--- src/rtl/fifo_wr_packer_if.sv ---
// fifo_wr_packer_if: producer beat stream plus FIFO write port
// for the write-side packer of the async FIFO.
interface fifo_wr_packer_if #(
   parameter int InWidth = 8,
   parameter int Ratio   = 4
);
   localparam int CntWidth  = $clog2(Ratio);
   localparam int FifoWidth = 1 + CntWidth + Ratio * InWidth;

   logic                 s_valid;
   logic                 s_ready;
   logic [InWidth-1:0]   s_data;
   logic                 s_last;
   logic                 wr_full;
   logic                 wr_req;
   logic [FifoWidth-1:0] wr_data;
   logic                 busy;

   // Packer side: consumes beats, produces FIFO writes.
   modport slave (
      input  s_valid,
      input  s_data,
      input  s_last,
      input  wr_full,
      output s_ready,
      output wr_req,
      output wr_data,
      output busy
   );

   // Environment side: producer and write-pointer logic.
   modport master (
      output s_valid,
      output s_data,
      output s_last,
      output wr_full,
      input  s_ready,
      input  wr_req,
      input  wr_data,
      input  busy
   );
endinterface

--- src/rtl/fifo_wr_packer.sv ---
// fifo_wr_packer: packs Ratio narrow beats into one wide FIFO word
// {last, beats-1, lanes}; writes only while wr_full is low.
module fifo_wr_packer #(
   parameter int InWidth = 8,
   parameter int Ratio   = 4
) (
   input  logic wr_clk,
   input  logic wr_rst_n,
   fifo_wr_packer_if.slave bus
);
   localparam int CntWidth  = $clog2(Ratio);
   localparam int LaneBits  = Ratio * InWidth;
   localparam int FifoWidth = 1 + CntWidth + LaneBits;
   localparam logic [CntWidth-1:0] LastLane = CntWidth'(Ratio - 1);

   logic [CntWidth-1:0]  r_acc_cnt;
   logic [LaneBits-1:0]  r_acc_data;
   logic                 r_out_valid;
   logic [FifoWidth-1:0] r_out_data;

   logic                 w_drain;
   logic                 w_ready;
   logic                 w_accept;
   logic                 w_close;
   logic [LaneBits-1:0]  w_lanes;
   logic [LaneBits-1:0]  w_acc_ins;

   // The holding register drains whenever the FIFO has room; a
   // beat may enter if the holding register is empty or draining.
   assign w_drain  = r_out_valid & ~bus.wr_full;
   assign w_ready  = ~r_out_valid | ~bus.wr_full;
   assign w_accept = bus.s_valid & w_ready;
   assign w_close  = w_accept &
                     ((r_acc_cnt == LastLane) | bus.s_last);

   // Closing word: lanes below the cursor keep accumulated beats,
   // the cursor lane takes s_data, lanes above are forced to zero.
   always_comb begin
      w_lanes   = '0;
      w_acc_ins = r_acc_data;
      for (int i = 0; i < Ratio; i++) begin
         if (CntWidth'(i) < r_acc_cnt) begin
            w_lanes[i*InWidth +: InWidth] =
               r_acc_data[i*InWidth +: InWidth];
         end else if (CntWidth'(i) == r_acc_cnt) begin
            w_lanes[i*InWidth +: InWidth]   = bus.s_data;
            w_acc_ins[i*InWidth +: InWidth] = bus.s_data;
         end
      end
   end

   // Accumulator: collect beats until the word closes, then clear.
   always_ff @(posedge wr_clk or negedge wr_rst_n) begin
      if (!wr_rst_n) begin
         r_acc_cnt  <= '0;
         r_acc_data <= '0;
      end else if (w_close) begin
         r_acc_cnt  <= '0;
         r_acc_data <= '0;
      end else if (w_accept) begin
         r_acc_cnt  <= r_acc_cnt + 1'b1;
         r_acc_data <= w_acc_ins;
      end
   end

   // Output holding register: a reload wins over a drain so that a
   // simultaneous write and close keeps the stream bubble-free.
   always_ff @(posedge wr_clk or negedge wr_rst_n) begin
      if (!wr_rst_n) begin
         r_out_valid <= 1'b0;
         r_out_data  <= '0;
      end else if (w_close) begin
         r_out_valid <= 1'b1;
         r_out_data  <= {bus.s_last, r_acc_cnt, w_lanes};
      end else if (w_drain) begin
         r_out_valid <= 1'b0;
      end
   end

   assign bus.s_ready = w_ready;
   assign bus.wr_req  = w_drain;
   assign bus.wr_data = r_out_data;
   assign bus.busy    = r_out_valid | (r_acc_cnt != '0);

endmodule

--- src/flat_wrapper.sv ---
// flat-port wrapper written by rule: the top's interface ports become plain ports
module fifo_wr_packer_flat 
#(
   parameter int InWidth = 8,
   parameter int Ratio   = 4
)
  (wr_clk, wr_rst_n, bus_s_valid, bus_s_data, bus_s_last, bus_wr_full, bus_s_ready, bus_wr_req, bus_wr_data, bus_busy);
  fifo_wr_packer_if #(.InWidth(InWidth), .Ratio(Ratio)) bus_i ();
  input  logic wr_clk;
  input  logic wr_rst_n;
  input wire logic [$bits(bus_i.s_valid)-1:0] bus_s_valid;
  input wire logic [$bits(bus_i.s_data)-1:0] bus_s_data;
  input wire logic [$bits(bus_i.s_last)-1:0] bus_s_last;
  input wire logic [$bits(bus_i.wr_full)-1:0] bus_wr_full;
  output wire logic [$bits(bus_i.s_ready)-1:0] bus_s_ready;
  output wire logic [$bits(bus_i.wr_req)-1:0] bus_wr_req;
  output wire logic [$bits(bus_i.wr_data)-1:0] bus_wr_data;
  output wire logic [$bits(bus_i.busy)-1:0] bus_busy;
  assign bus_i.s_valid = bus_s_valid;
  assign bus_i.s_data = bus_s_data;
  assign bus_i.s_last = bus_s_last;
  assign bus_i.wr_full = bus_wr_full;
  assign bus_s_ready = bus_i.s_ready;
  assign bus_wr_req = bus_i.wr_req;
  assign bus_wr_data = bus_i.wr_data;
  assign bus_busy = bus_i.busy;
  fifo_wr_packer #(.InWidth(InWidth), .Ratio(Ratio)) u_core (.wr_clk(wr_clk), .wr_rst_n(wr_rst_n), .bus(bus_i));
endmodule
--- config.mk ---
export PLATFORM = ihp-sg13g2
export DESIGN_NAME = fifo_wr_packer_flat
export DESIGN_NICKNAME = d
export VERILOG_FILES = /design/src/rtl/fifo_wr_packer_if.sv /design/src/rtl/fifo_wr_packer.sv /design/src/flat_wrapper.sv
export SDC_FILE = /design/constraint.sdc
export NUM_CORES = 1
export LEC_CHECK = 0
export BUFFER_PORTS_ARGS = -buffer_cell sg13g2_buf_1
export CORE_MARGIN = 22
export CORE_UTILIZATION = 60
export DETAILED_ROUTE_END_ITERATION = 8
export PLACE_DENSITY_LB_ADDON = 0.15
export RECOVER_POWER = 100
export SYNTH_ARGS = -nofsm -noshare
export SYNTH_HDL_FRONTEND = slang
export SYNTH_SLANG_ARGS = --single-unit
--- constraint.sdc ---
create_clock -name wr_clk -period 1.8 [get_ports wr_clk]
set_input_delay 0.18 -clock wr_clk [delete_from_list [all_inputs] [get_ports wr_clk]]
set_output_delay 0.18 -clock wr_clk [all_outputs]
set_load 0.02 [all_outputs]
Word level (Yosys, flattened, before mapping). Cells that the tools add are included. Widths: inputs -> output; s select.

Bits in registers: 62. Bits of input ports: 13. Output and inout bits: 38.

$add $sub $neg: 1. Order comparisons: 3. Equality and inequality tests: 7. Multiplexer cells: 19. Bitwise gates (word level): 8. Reduce and logical (&&, ||, !) cells: 10.

Operators by type and width (count): $mux 8 (13); $mux 24 (2); $reduce_bool 2->1 (6); $reduce_and 3->1 (3); $ne 2x1->1 const B (3); $eq 2x2->1 const A (2); $lt 1x2->1 const A (2); $mux 2 (2); $and 1x1->1 (3); $or 1x1->1 (3); $add 2x1->2 const B (1); $eq 1x2->1 const A (1); $eq 2x2->1 const B (1); $logic_not 2->1 (1); $lt 2x2->1 const A (1); $mux 1 (2); $not 1->1 (2).

Depth between registers and ports, before layout. Gate-level depths: netlist of the first run.

Depth in word-level cells: 6. Gate-level depth with buffers: 7.

Worst setup path after synthesis of the first run. OpenSTA, ideal clock, no wires.

Path type: register to register. Start: reg u_core.r_acc_cnt[1]. End: reg u_core.r_out_data[0] (netlist: u_core.bus.wr_data[0]). Library setup time: 0.127 ns. Arrival time: 0.776 ns. Path slack: 0.897 ns. Cell stages (with the launch flop): 8. Path buffers: 4. Clock period less this slack: 0.903 ns. Cell sequence: dfrbpq_1 > buf_8 > a21o_1 > nand3_1 > buf_2 > buf_4 > buf_8 > o21ai_1.

Longest elaborated chain between the ends: 3.

Ends and longest elaborated chain: start: declaration (RTL line fifo_wr_packer.sv:16) `logic [CntWidth-1:0] r_acc_cnt;`; start signal: assignment (RTL line fifo_wr_packer.sv:61) `r_acc_cnt <= r_acc_cnt + 1'b1;`; $eq 2x2->1 / $logic_not 2->1 (equally long branches) (RTL line fifo_wr_packer.sv:34, fifo_wr_packer.sv:45); $or 1x1->1 / $mux 8 (equally long branches) (RTL line fifo_wr_packer.sv:34, fifo_wr_packer.sv:45); $and 1x1->1 / $mux 8 (equally long branches) (RTL line fifo_wr_packer.sv:33, fifo_wr_packer.sv:42); end signal: assignment (RTL line fifo_wr_packer.sv:74) `r_out_data <= {bus.s_last, r_acc_cnt, w_lanes};`; end: declaration (RTL line fifo_wr_packer.sv:19) `logic [FifoWidth-1:0] r_out_data;`.

Parallel ways exist; a longest one is shown, timed or not. A chain may end at the register's enable or synchronous reset.

Worst setup path after layout of the first run.
Start: reg u_core.r_acc_cnt[0]. End: out bus_busy.

Longest elaborated chain between the ends: 2.

Ends and longest elaborated chain: $reduce_bool 2->1 (RTL line fifo_wr_packer.sv:83) `assign bus.busy = r_out_valid | (r_acc_cnt != '0);`; $or 1x1->1 (RTL line fifo_wr_packer.sv:83); end: declaration (RTL line flat_wrapper.sv:18) `output wire logic [$bits(bus_i.busy)-1:0] bus_busy;`.

No other way between the ends.

==> results of run 1 <==
-- Yosys cell counts (all sizes together) --
cell type / count
dfrbpq: 62
inv: 17
o21ai: 65
a21o: 2
or2: 1
nand3: 21
and2: 10
nand2: 62
and4: 1
nand3b: 1
nand2b: 1
a22oi: 8
buf: 23
a21oi: 11
nor2b: 19
nor2: 13
-- critical path, cell delays in order (launching register included) --
cell      delay (ps)
dfrbpq_1         200
buf_1            140
nor2_2           180
buf_1            210
nand2b_1          80
buf_1            120
-- report_power, final --
| group | internal, mW | switching, mW |
|---|---|---|
| registers | 2.36 | 0.121 |
| clock network | 0.671 | 0.370 |
| logic | 0.274 | 0.528 |
| total | 3.30 | 1.02 |
-- area by class of cell --
type	instances	area, um^2	share of cell area
Timing Repair Buffer	86	624.2	0.1039
Sequential cell	62	3037	0.5054
Inverter	17	92.53	0.01540
Clock buffer	17	391.9	0.06522
Clock inverter	2	10.89	0.001812
Multi-Input combinational cell	215	1853	0.3083
-- stage by stage --
step / util / hold slack [ps] / setup WS [ps] / instances / cell area (um^2)
after floorplan: - / 261.4 / 896.7 / 317 / 5229
after global placement: 0.6643 / 271.3 / 542.2 / 380 / 5612
after detailed placement: 0.6643 / 274.5 / 471.9 / 380 / 5612
after CTS: 0.7120 / 66.92 / 355.0 / 399 / 6015
after global routing: 0.7113 / 68.89 / 249.9 / 399 / 6009
final: 0.7113 / 79.55 / 353.1 / 399 / 6009
-- final timing paths --
check                                               to                    from  depth (start not counted)  slack [ps]
worst max-delay path                          bus_busy     u_core.r_acc_cnt[0]                          5         350
worst min-delay path             u_core.r_acc_data[14]           bus_s_data[6]                          3          80
worst max register to register   u_core.r_acc_data[18]      u_core.r_out_valid                          5         430
worst min register to register  u_core.bus.wr_data[22]  u_core.bus.wr_data[22]                          2         280
max in group asynchronous       u_core.bus.wr_data[31]                wr_rst_n                          3        1100
min in group asynchronous         u_core.r_acc_data[2]                wr_rst_n                          1         150
-- flip-flops by register name (all words and copies together) (netlist names) --
register	flops
u_core.r_acc_data	24
u_core.r_out_valid	1
u_core.r_acc_cnt	2
u_core.bus.wr_data	35
-- cells by family (layout without fill, tap and decap cells) --
family                 after synthesis  in the layout  synth area share
AO/OA/AOI/OAI                       86             86            0.1533
buffers and inverters               40            122           0.06420
flip-flops                          62             62            0.5809
AND/OR/NAND/NOR                    129            129            0.2016
-- per-layer routing --
layer | GRT usage | vias up | wire [um]
Metal5 | 0 | - | 0
Metal4 | 0 | 0 | 415
Metal3 | 0.1127 | 79 | 4248
Metal2 | 0.2067 | 1100 | 5438
Metal1 | - | 1266 | -
==> metrics.txt, run 1 <==
P_leak approximately 190 nW; Core Area about 8400 um^2; critical path launch point type register; GR Overflow Total 0; post-synth top area share 0.5809; # nets final approximately 410; most frequent cells in the layout 86 x buf_1, 65 x o21ai_1, 62 x nand2_1, 62 x dfrbpq_1, 21 x nand3_1; TritonCTS buffer count 17; fmax between 600 and 700 MHz; Synth area leaders dfrbpq_1 58%, o21ai_1 11%, nand2_1 8.5%; unrepaired setup endpoints after global routing false; synthesis-to-finish area growth 14.92%; Worst-path clk slew ~30 ps; Rows 24; Setup Viol. Count Final 0; Overall Global Routing Usage 0.07686; crit share post-route 0.8038; Synth Net Count 330; hold crit path type in2reg; CTS tree built; vias per inst 6.128; CP Class reg2out; pin count of the biggest net entering global routing 17; shortest period the worst path allows roughly 1400 ps; synthesized instance count 317; initial antenna violation count 0; Ports 51; Setup Fix Bufs, Post-CTS 0; Seq/Total Area, Yosys 0.5809; VDD IR max around 6.5 mV; worst slew pin tran 372.3 ps; Final Hold Viols 0; TAP cells 0; status finished, violations left; initial DRC count 121; ANT nets after route 0; commonest non-fill, non-tap cell in the layout buf_1; clk_skew 2.686 ps; Mean Syn Cell Area about 16 um^2; Pwr Total 4.325 mW; CTS sink count 62; Setup TNS Final 0 ps; max-slew violations 0; # DRC 0; Crit path required time 1620 ps; crit-path max FO 8; drt pass-1 iters 4; PortBufs 50; Antenna Cells 0; GP Congestion 0.5061; first-pass GRT wire length 16010 um; wire per inst 25.32 um; failing checks fanout limit; pins over their fanout limit 1; max_cap viols 0; later-pin clock latency in the skew report 330 ps; P per Cell Area 719.7 nW/um^2; Die X roughly 140 um; Fillers 409; Arr. time, crit path 1270 ps; post-synthesis register bit count 62; initial core utilization 0.6190; Worst setup EP type primary output; number of global-route vias before repair ~2500; Root Driver buf_4; Rel. slew slack 0.8515; dpl hpwl 7971 um; Synth area leader dfrbpq_1; Die Span Y approximately 140 um; DR vias between 2000 and 2500; drt total wl 10100 um; ratio of cells with drive above 1 in the final layout 0.04762; Max Root-Sink Buffers 2; H-tree levels 4; Die ar. approximately 19000 um^2; Resize count post-CTS 0; CTS Hold Bufs 0; Mapped Area 5229 um^2; Cell variety after synth 21; YS warnings 1
No activity file was read; power rests on OpenSTA's default activity.
==> inputs of run 2 (changes only) <==
--- a/config.mk
+++ b/config.mk
@@ -7,7 +7,7 @@
 export LEC_CHECK = 0
 export BUFFER_PORTS_ARGS = -buffer_cell sg13g2_buf_1
 export CORE_MARGIN = 22
-export CORE_UTILIZATION = 60
+export CORE_UTILIZATION = 56
 export DETAILED_ROUTE_END_ITERATION = 8
 export PLACE_DENSITY_LB_ADDON = 0.15
 export RECOVER_POWER = 100
==> constraint.sdc (replaced) <==
create_clock -name wr_clk -period 1.4 [get_ports wr_clk]
set_input_delay 0.14 -clock wr_clk [delete_from_list [all_inputs] [get_ports wr_clk]]
set_output_delay 0.14 -clock wr_clk [all_outputs]
set_load 0.02 [all_outputs]
==> run 2 against run 1 <==
  * The flow still finishes with violations (fanout limit)
  * Clock power up 30%
  * Register-to-register slack lost 240 ps
  * Cell area up 0.66%
  * First-iteration DRC count is 13% lower
  * Global-route usage fell by 0.40 points
  * Non-clock buffer count rose by 6
==> metrics.txt, run 2 (synthesis gave the netlist of run 1 again) <==
status finished, violations left; failing checks fanout limit; Final Hold Viols 0; Crit path required time 1260 ps; pins over their fanout limit 1; Root Driver buf_4; worst slew pin tran 353.6 ps; Setup Viol. Count Final 0; R2R cell count 7; Die X around 140 um; max incr delay on CP between 200 and 250 ps; Max Root-Sink Buffers 2; Die Span Y approximately 140 um; GP Congestion between 0.5 and 0.6; fmax about 820 MHz; max-slew violations 0; TritonCTS buffer count 17; first-pass GRT wire length 15850 um; crit-path max FO 6; Slowest-stage cell, CP dfrbpq_1; clk_skew 6.019 ps; max_cap viols 0; commonest non-fill, non-tap cell in the layout buf_1; CTS sink count slightly above 60; hold crit path type in2reg; cell class contributing the biggest share of worst-path delay buffers and inverters; vias per inst 6.025; TAP cells 0; final core utilization 0.6635; Resize count post-CTS 0; WL Metal4 129 um; ANT nets after route 0; ratio of cells with drive above 1 in the final layout 0.04444; CP Cell Sequence buf_1, nor2_2, buf_1, nand2b_1, buf_1; Antenna Cells 0; critical path launch point type register; Arr. time, crit path 1080 ps; R2R Path End u_core.bus.wr_data[0]; most frequent cells in the layout 92 x buf_1, 65 x o21ai_1, 62 x nand2_1, 62 x dfrbpq_1, 21 x nand3_1; drt pass-1 iters 4; Ports 51; Largest register FFs 35; Die ar. 19780 um^2; PortBufs 50; initial DRC count 105; GR Overflow Total 0; Rows 25; DR vias between 2000 and 2500; Setup TNS Final 0 ps; CP Class reg2out; DRT Metal2 WL about 5400 um; number of global-route vias before repair between 2000 and 3000; Hold Path End u_core.r_acc_data[8]; worst path bufs/invs 3; pin count of the biggest net entering global routing 17; CTS tree built; VDD IR max 4.739 mV; DR WL Metal3 4432 um; shortest period the worst path allows 1220 ps; drt total wl 9962 um; Core Area 9117 um^2; wire per inst 24.60 um; # DRC 0; initial core utilization 0.5735; dpl hpwl between 7000 and 8000 um; H-tree levels 4; HP Start bus_s_data[0]; worst hold stages 3; crit share post-route 0.8712; # nets final between 400 and 500; Crit Reg-Reg Startpoint u_core.r_out_valid; cell repeated most along the worst path buf_1; initial antenna violation count 0; Rel. slew slack 0.8590; Worst-path clk slew 30 ps; P_leak 222.5 nW; Fillers 472; synthesis-to-finish area growth 15.68%; WP depth 5; Setup Fix Bufs, Post-CTS 0; R2R Setup Slk 190 ps; Overall Global Routing Usage 0.07288; CTS Hold Bufs 0; later-pin clock latency in the skew report 330 ps; Max Used Layer Metal4; Worst setup EP type primary output; P per Cell Area just over 900 nW/um^2; unrepaired setup endpoints after global routing false
==> run 2: changes by cell type in the layout (fill, tap and decap cells not counted) <==
cell    delta
buf_1      +6
nor2_1     +1
nor2_2     -1
==> run 2: metal layers <==
| layer | vias up | GRT usage |
|---|---|---|
| Metal2 | 1121 | 0.1834 |
| Metal5 | - | 0 |
| Metal4 | 0 | 0 |
| Metal3 | 42 | 0.1164 |
| Metal1 | 1277 | - |
==> run 2: worst max-delay path by stage <==
| stage | end | from | slack, ps |
|---|---|---|---|
| 4_1_cts | bus_busy | u_core.r_acc_cnt[1] | 30 |
| 3_5_place_dp | u_core.bus.wr_data[0] | u_core.r_acc_cnt[0] | 250 |
| 5_1_grt | bus_busy | u_core.r_acc_cnt[1] | 60 |
| 6_report | bus_busy | u_core.r_acc_cnt[1] | 180 |
| 2_1_floorplan | u_core.bus.wr_data[0] | u_core.r_acc_cnt[1] | 500 |
| 3_3_place_gp | u_core.bus.wr_data[7] | u_core.r_acc_cnt[0] | 370 |
==> run 2: where the power goes <==
| group | total (mW) | switching [mW] | internal [mW] |
|---|---|---|---|
| Combinational | 1.02 | 0.663 | 0.356 |
| Clock | 1.35 | 0.482 | 0.863 |
| Sequential | 3.20 | 0.162 | 3.03 |
| Total | 5.56 | 1.31 | 4.25 |
==> run 2: per-stage QoR <==
step,cell area (um^2),hold slack (ps),instances,power (mW),worst slack [ps]
floorplan,5229,237.0,317,3.884,496.7
global placement,5657,269.0,383,4.223,371.1
detailed placement,5672,275.9,385,4.261,251.6
CTS,6075,8.404,404,5.605,31.22
global route,6049,4.113,405,5.814,58.72
finish,6049,22.30,405,5.560,180.3
==> run 2: final cells by class <==
| cell class | instances | area, um^2 | share of cell area |
|---|---|---|---|
| clock inverter | 2 | 10.89 | 0.001800 |
| multi-input combinational | 215 | 1849 | 0.3056 |
| sequential | 62 | 3037 | 0.5021 |
| inverter | 17 | 92.53 | 0.01530 |
| clock buffer | 17 | 391.9 | 0.06479 |
| timing repair buffer | 92 | 667.7 | 0.1104 |
==> run 2: worst reg2reg max path: cells and delay by family (launching register included) <==
kind / cells / stage delay, ps
AOI/OAI and AO/OA: 1 / 50
DFF: 1 / 200
and+or+nand+nor: 3 / 380
buffers and inverters: 3 / 450
==> inputs of run 3 (changes only) <==
--- a/config.mk
+++ b/config.mk
@@ -6,9 +6,11 @@
 export NUM_CORES = 1
 export LEC_CHECK = 0
 export BUFFER_PORTS_ARGS = -buffer_cell sg13g2_buf_1
+export CORE_ASPECT_RATIO = 1.4
 export CORE_MARGIN = 22
 export CORE_UTILIZATION = 56
 export DETAILED_ROUTE_END_ITERATION = 8
+export MAX_ROUTING_LAYER = Metal4
 export PLACE_DENSITY_LB_ADDON = 0.15
 export RECOVER_POWER = 100
 export SYNTH_ARGS = -nofsm -noshare
==> run 3 against run 2 <==
  * The run still ends with fanout limit unresolved
  * Maximum frequency is 6.4% lower
  * Combinational power hardly changed
  * Worst setup slack worse by 83 ps
  * Via count is 2.4% lower
  * Critical path depth stayed put
  * Die area is 0.61% higher
  * Cell area stayed put
  * Global-route usage is 2.8 points higher
  * Clock-buffer cell count stayed put
  * Critical endpoint unchanged
  * Highest routed layer unchanged
==> metrics.txt, run 3 (synthesis gave the netlist of run 1 again) <==
area of the multi-input gates roughly 1900 um^2; Worst setup EP type primary output; critical path launch point type register; # DRC 0; Worst-path clk slew 30 ps; Antenna Cells 0; drt pass-1 iters 4; Die ar. between 15000 and 20000 um^2; hold crit path type in2reg; max incr delay on CP 230 ps; TritonCTS buffer count 17; Fillers 469; max_cap viols 0; Arr. time, crit path 1160 ps; Root Driver buf_4; Rel. slew slack 0.8628; Die Span Y roughly 160 um; Crit path required time 1260 ps; status finished, violations left; GP Congestion a little over 0.6; dpl hpwl 7869 um; CTS tree built; max-slew violations 0; fmax between 700 and 800 MHz; commonest non-fill, non-tap cell in the layout buf_1; initial antenna violation count 0; Setup Viol. Count Final 0; ANT nets after route 0; Ports 51; pins over their fanout limit 1; CP Cell Sequence buf_2, nor2_2, buf_2, nand2b_1, buf_1; vias per inst 5.896; Setup Fix Bufs, Post-CTS 0; R2R Path End u_core.r_acc_data[9]; Final Hold Slack 24.87 ps; initial DRC count 92; worst slew pin tran 344.1 ps; number of global-route vias before repair 2400; Largest register FFs 35; initial core utilization 0.5684; CP Class reg2out; synthesis-to-finish area growth 15.68%; H-tree levels 4; Rows 30; Hold Path End u_core.r_acc_data[8]; final non-filler cell total between 400 and 500; CTS sink count between 60 and 70; first-pass GRT wire length 15240 um; crit share post-route 0.9304; GR Overflow Total 0; # nets final 417; Slowest-stage cell, CP dfrbpq_1; Setup WS pre-CTS ~310 ps; most frequent cells in the layout 89 x buf_1, 65 x o21ai_1, 62 x nand2_1, 62 x dfrbpq_1, 21 x nand3_1; Setup TNS Final 0 ps; Final Hold Viols 0; wire per inst 24.06 um; Overall Global Routing Usage 0.1010; Placed Cells 385; Worst Setup Slack, final 97.38 ps; Max Root-Sink Buffers 2; cell repeated most along the worst path buf_2; TAP cells 0; later-pin clock latency in the skew report 330 ps; Pwr Total 5.558 mW; R2R Setup Slk 260 ps; HP Start bus_s_data[0]; pin count of the biggest net entering global routing 17; PortBufs 50; Register Area 3037 um^2; Core Area 9199 um^2; CTS Hold Bufs 0; P_leak 229.3 nW; Crit Reg-Reg Startpoint u_core.r_out_valid; worst hold stages 3; shortest period the worst path allows 1303 ps; crit-path max FO 8; clk_skew 3.161 ps; ratio of cells with drive above 1 in the final layout 0.05198; P per Cell Area 918.8 nW/um^2; unrepaired setup endpoints after global routing false; R2R cell count 6; DR vias 2382; drt total wl between 9000 and 10000 um; Die X 125.7 um; failing checks fanout limit; VDD IR max 11.35 mV
## run 3: final cells by class
class                      count  area share
sequential                    62      0.5021
inverter                      17     0.01530
clock buffer                  17     0.06479
clock inverter                 2    0.001800
timing repair buffer          91      0.1098
multi-input combinational    215      0.3062
## run 3: what timing repair did
item,CTS,global route
pin swaps,0,1
endpoints found under the setup margin,1,1
gates resized for setup,1,1
endpoints found under the hold margin,0,0
## run 3: critical path, delay by kind of cell (launching register included)
kind	cells	cell delay, ps
AND/OR/NAND/NOR	2	190
flip-flops	1	230
buffers and inverters	3	410
## run 3: power breakdown
| group | switching, mW | internal (mW) |
|---|---|---|
| registers | 0.159 | 3.03 |
| logic | 0.650 | 0.356 |
| clock network | 0.494 | 0.864 |
## run 3: routing by layer
| metal | vias to the layer above | routed length [um] | track usage |
|---|---|---|---|
| Metal5 | - | 0 | - |
| Metal4 | 0 | 338 | 0 |
| Metal3 | 52 | 3761 | 0.09873 |
| Metal2 | 1055 | 5621 | 0.2050 |
| Metal1 | 1275 | - | - |
## run 3: worst max-delay path by stage
stage,startpoint,endpoint,slack [ps],depth (start not counted)
after global placement,u_core.r_acc_cnt[1],u_core.bus.wr_data[8],320,6
after floorplan,u_core.r_acc_cnt[1],u_core.bus.wr_data[0],500,7
after CTS,u_core.r_acc_cnt[0],bus_busy,40,5
after global routing,u_core.r_acc_cnt[0],bus_busy,10,5
after detailed placement,bus_wr_full,u_core.bus.wr_data[29],310,6
final,u_core.r_acc_cnt[0],bus_busy,100,5
## run 3: stage by stage
stage,utilization,instance area (um^2)
2_1_floorplan,-,5229
3_3_place_gp,0.6158,5665
3_5_place_dp,0.6158,5665
4_1_cts,0.6598,6069
5_1_grt,0.6576,6049
6_report,0.6576,6049
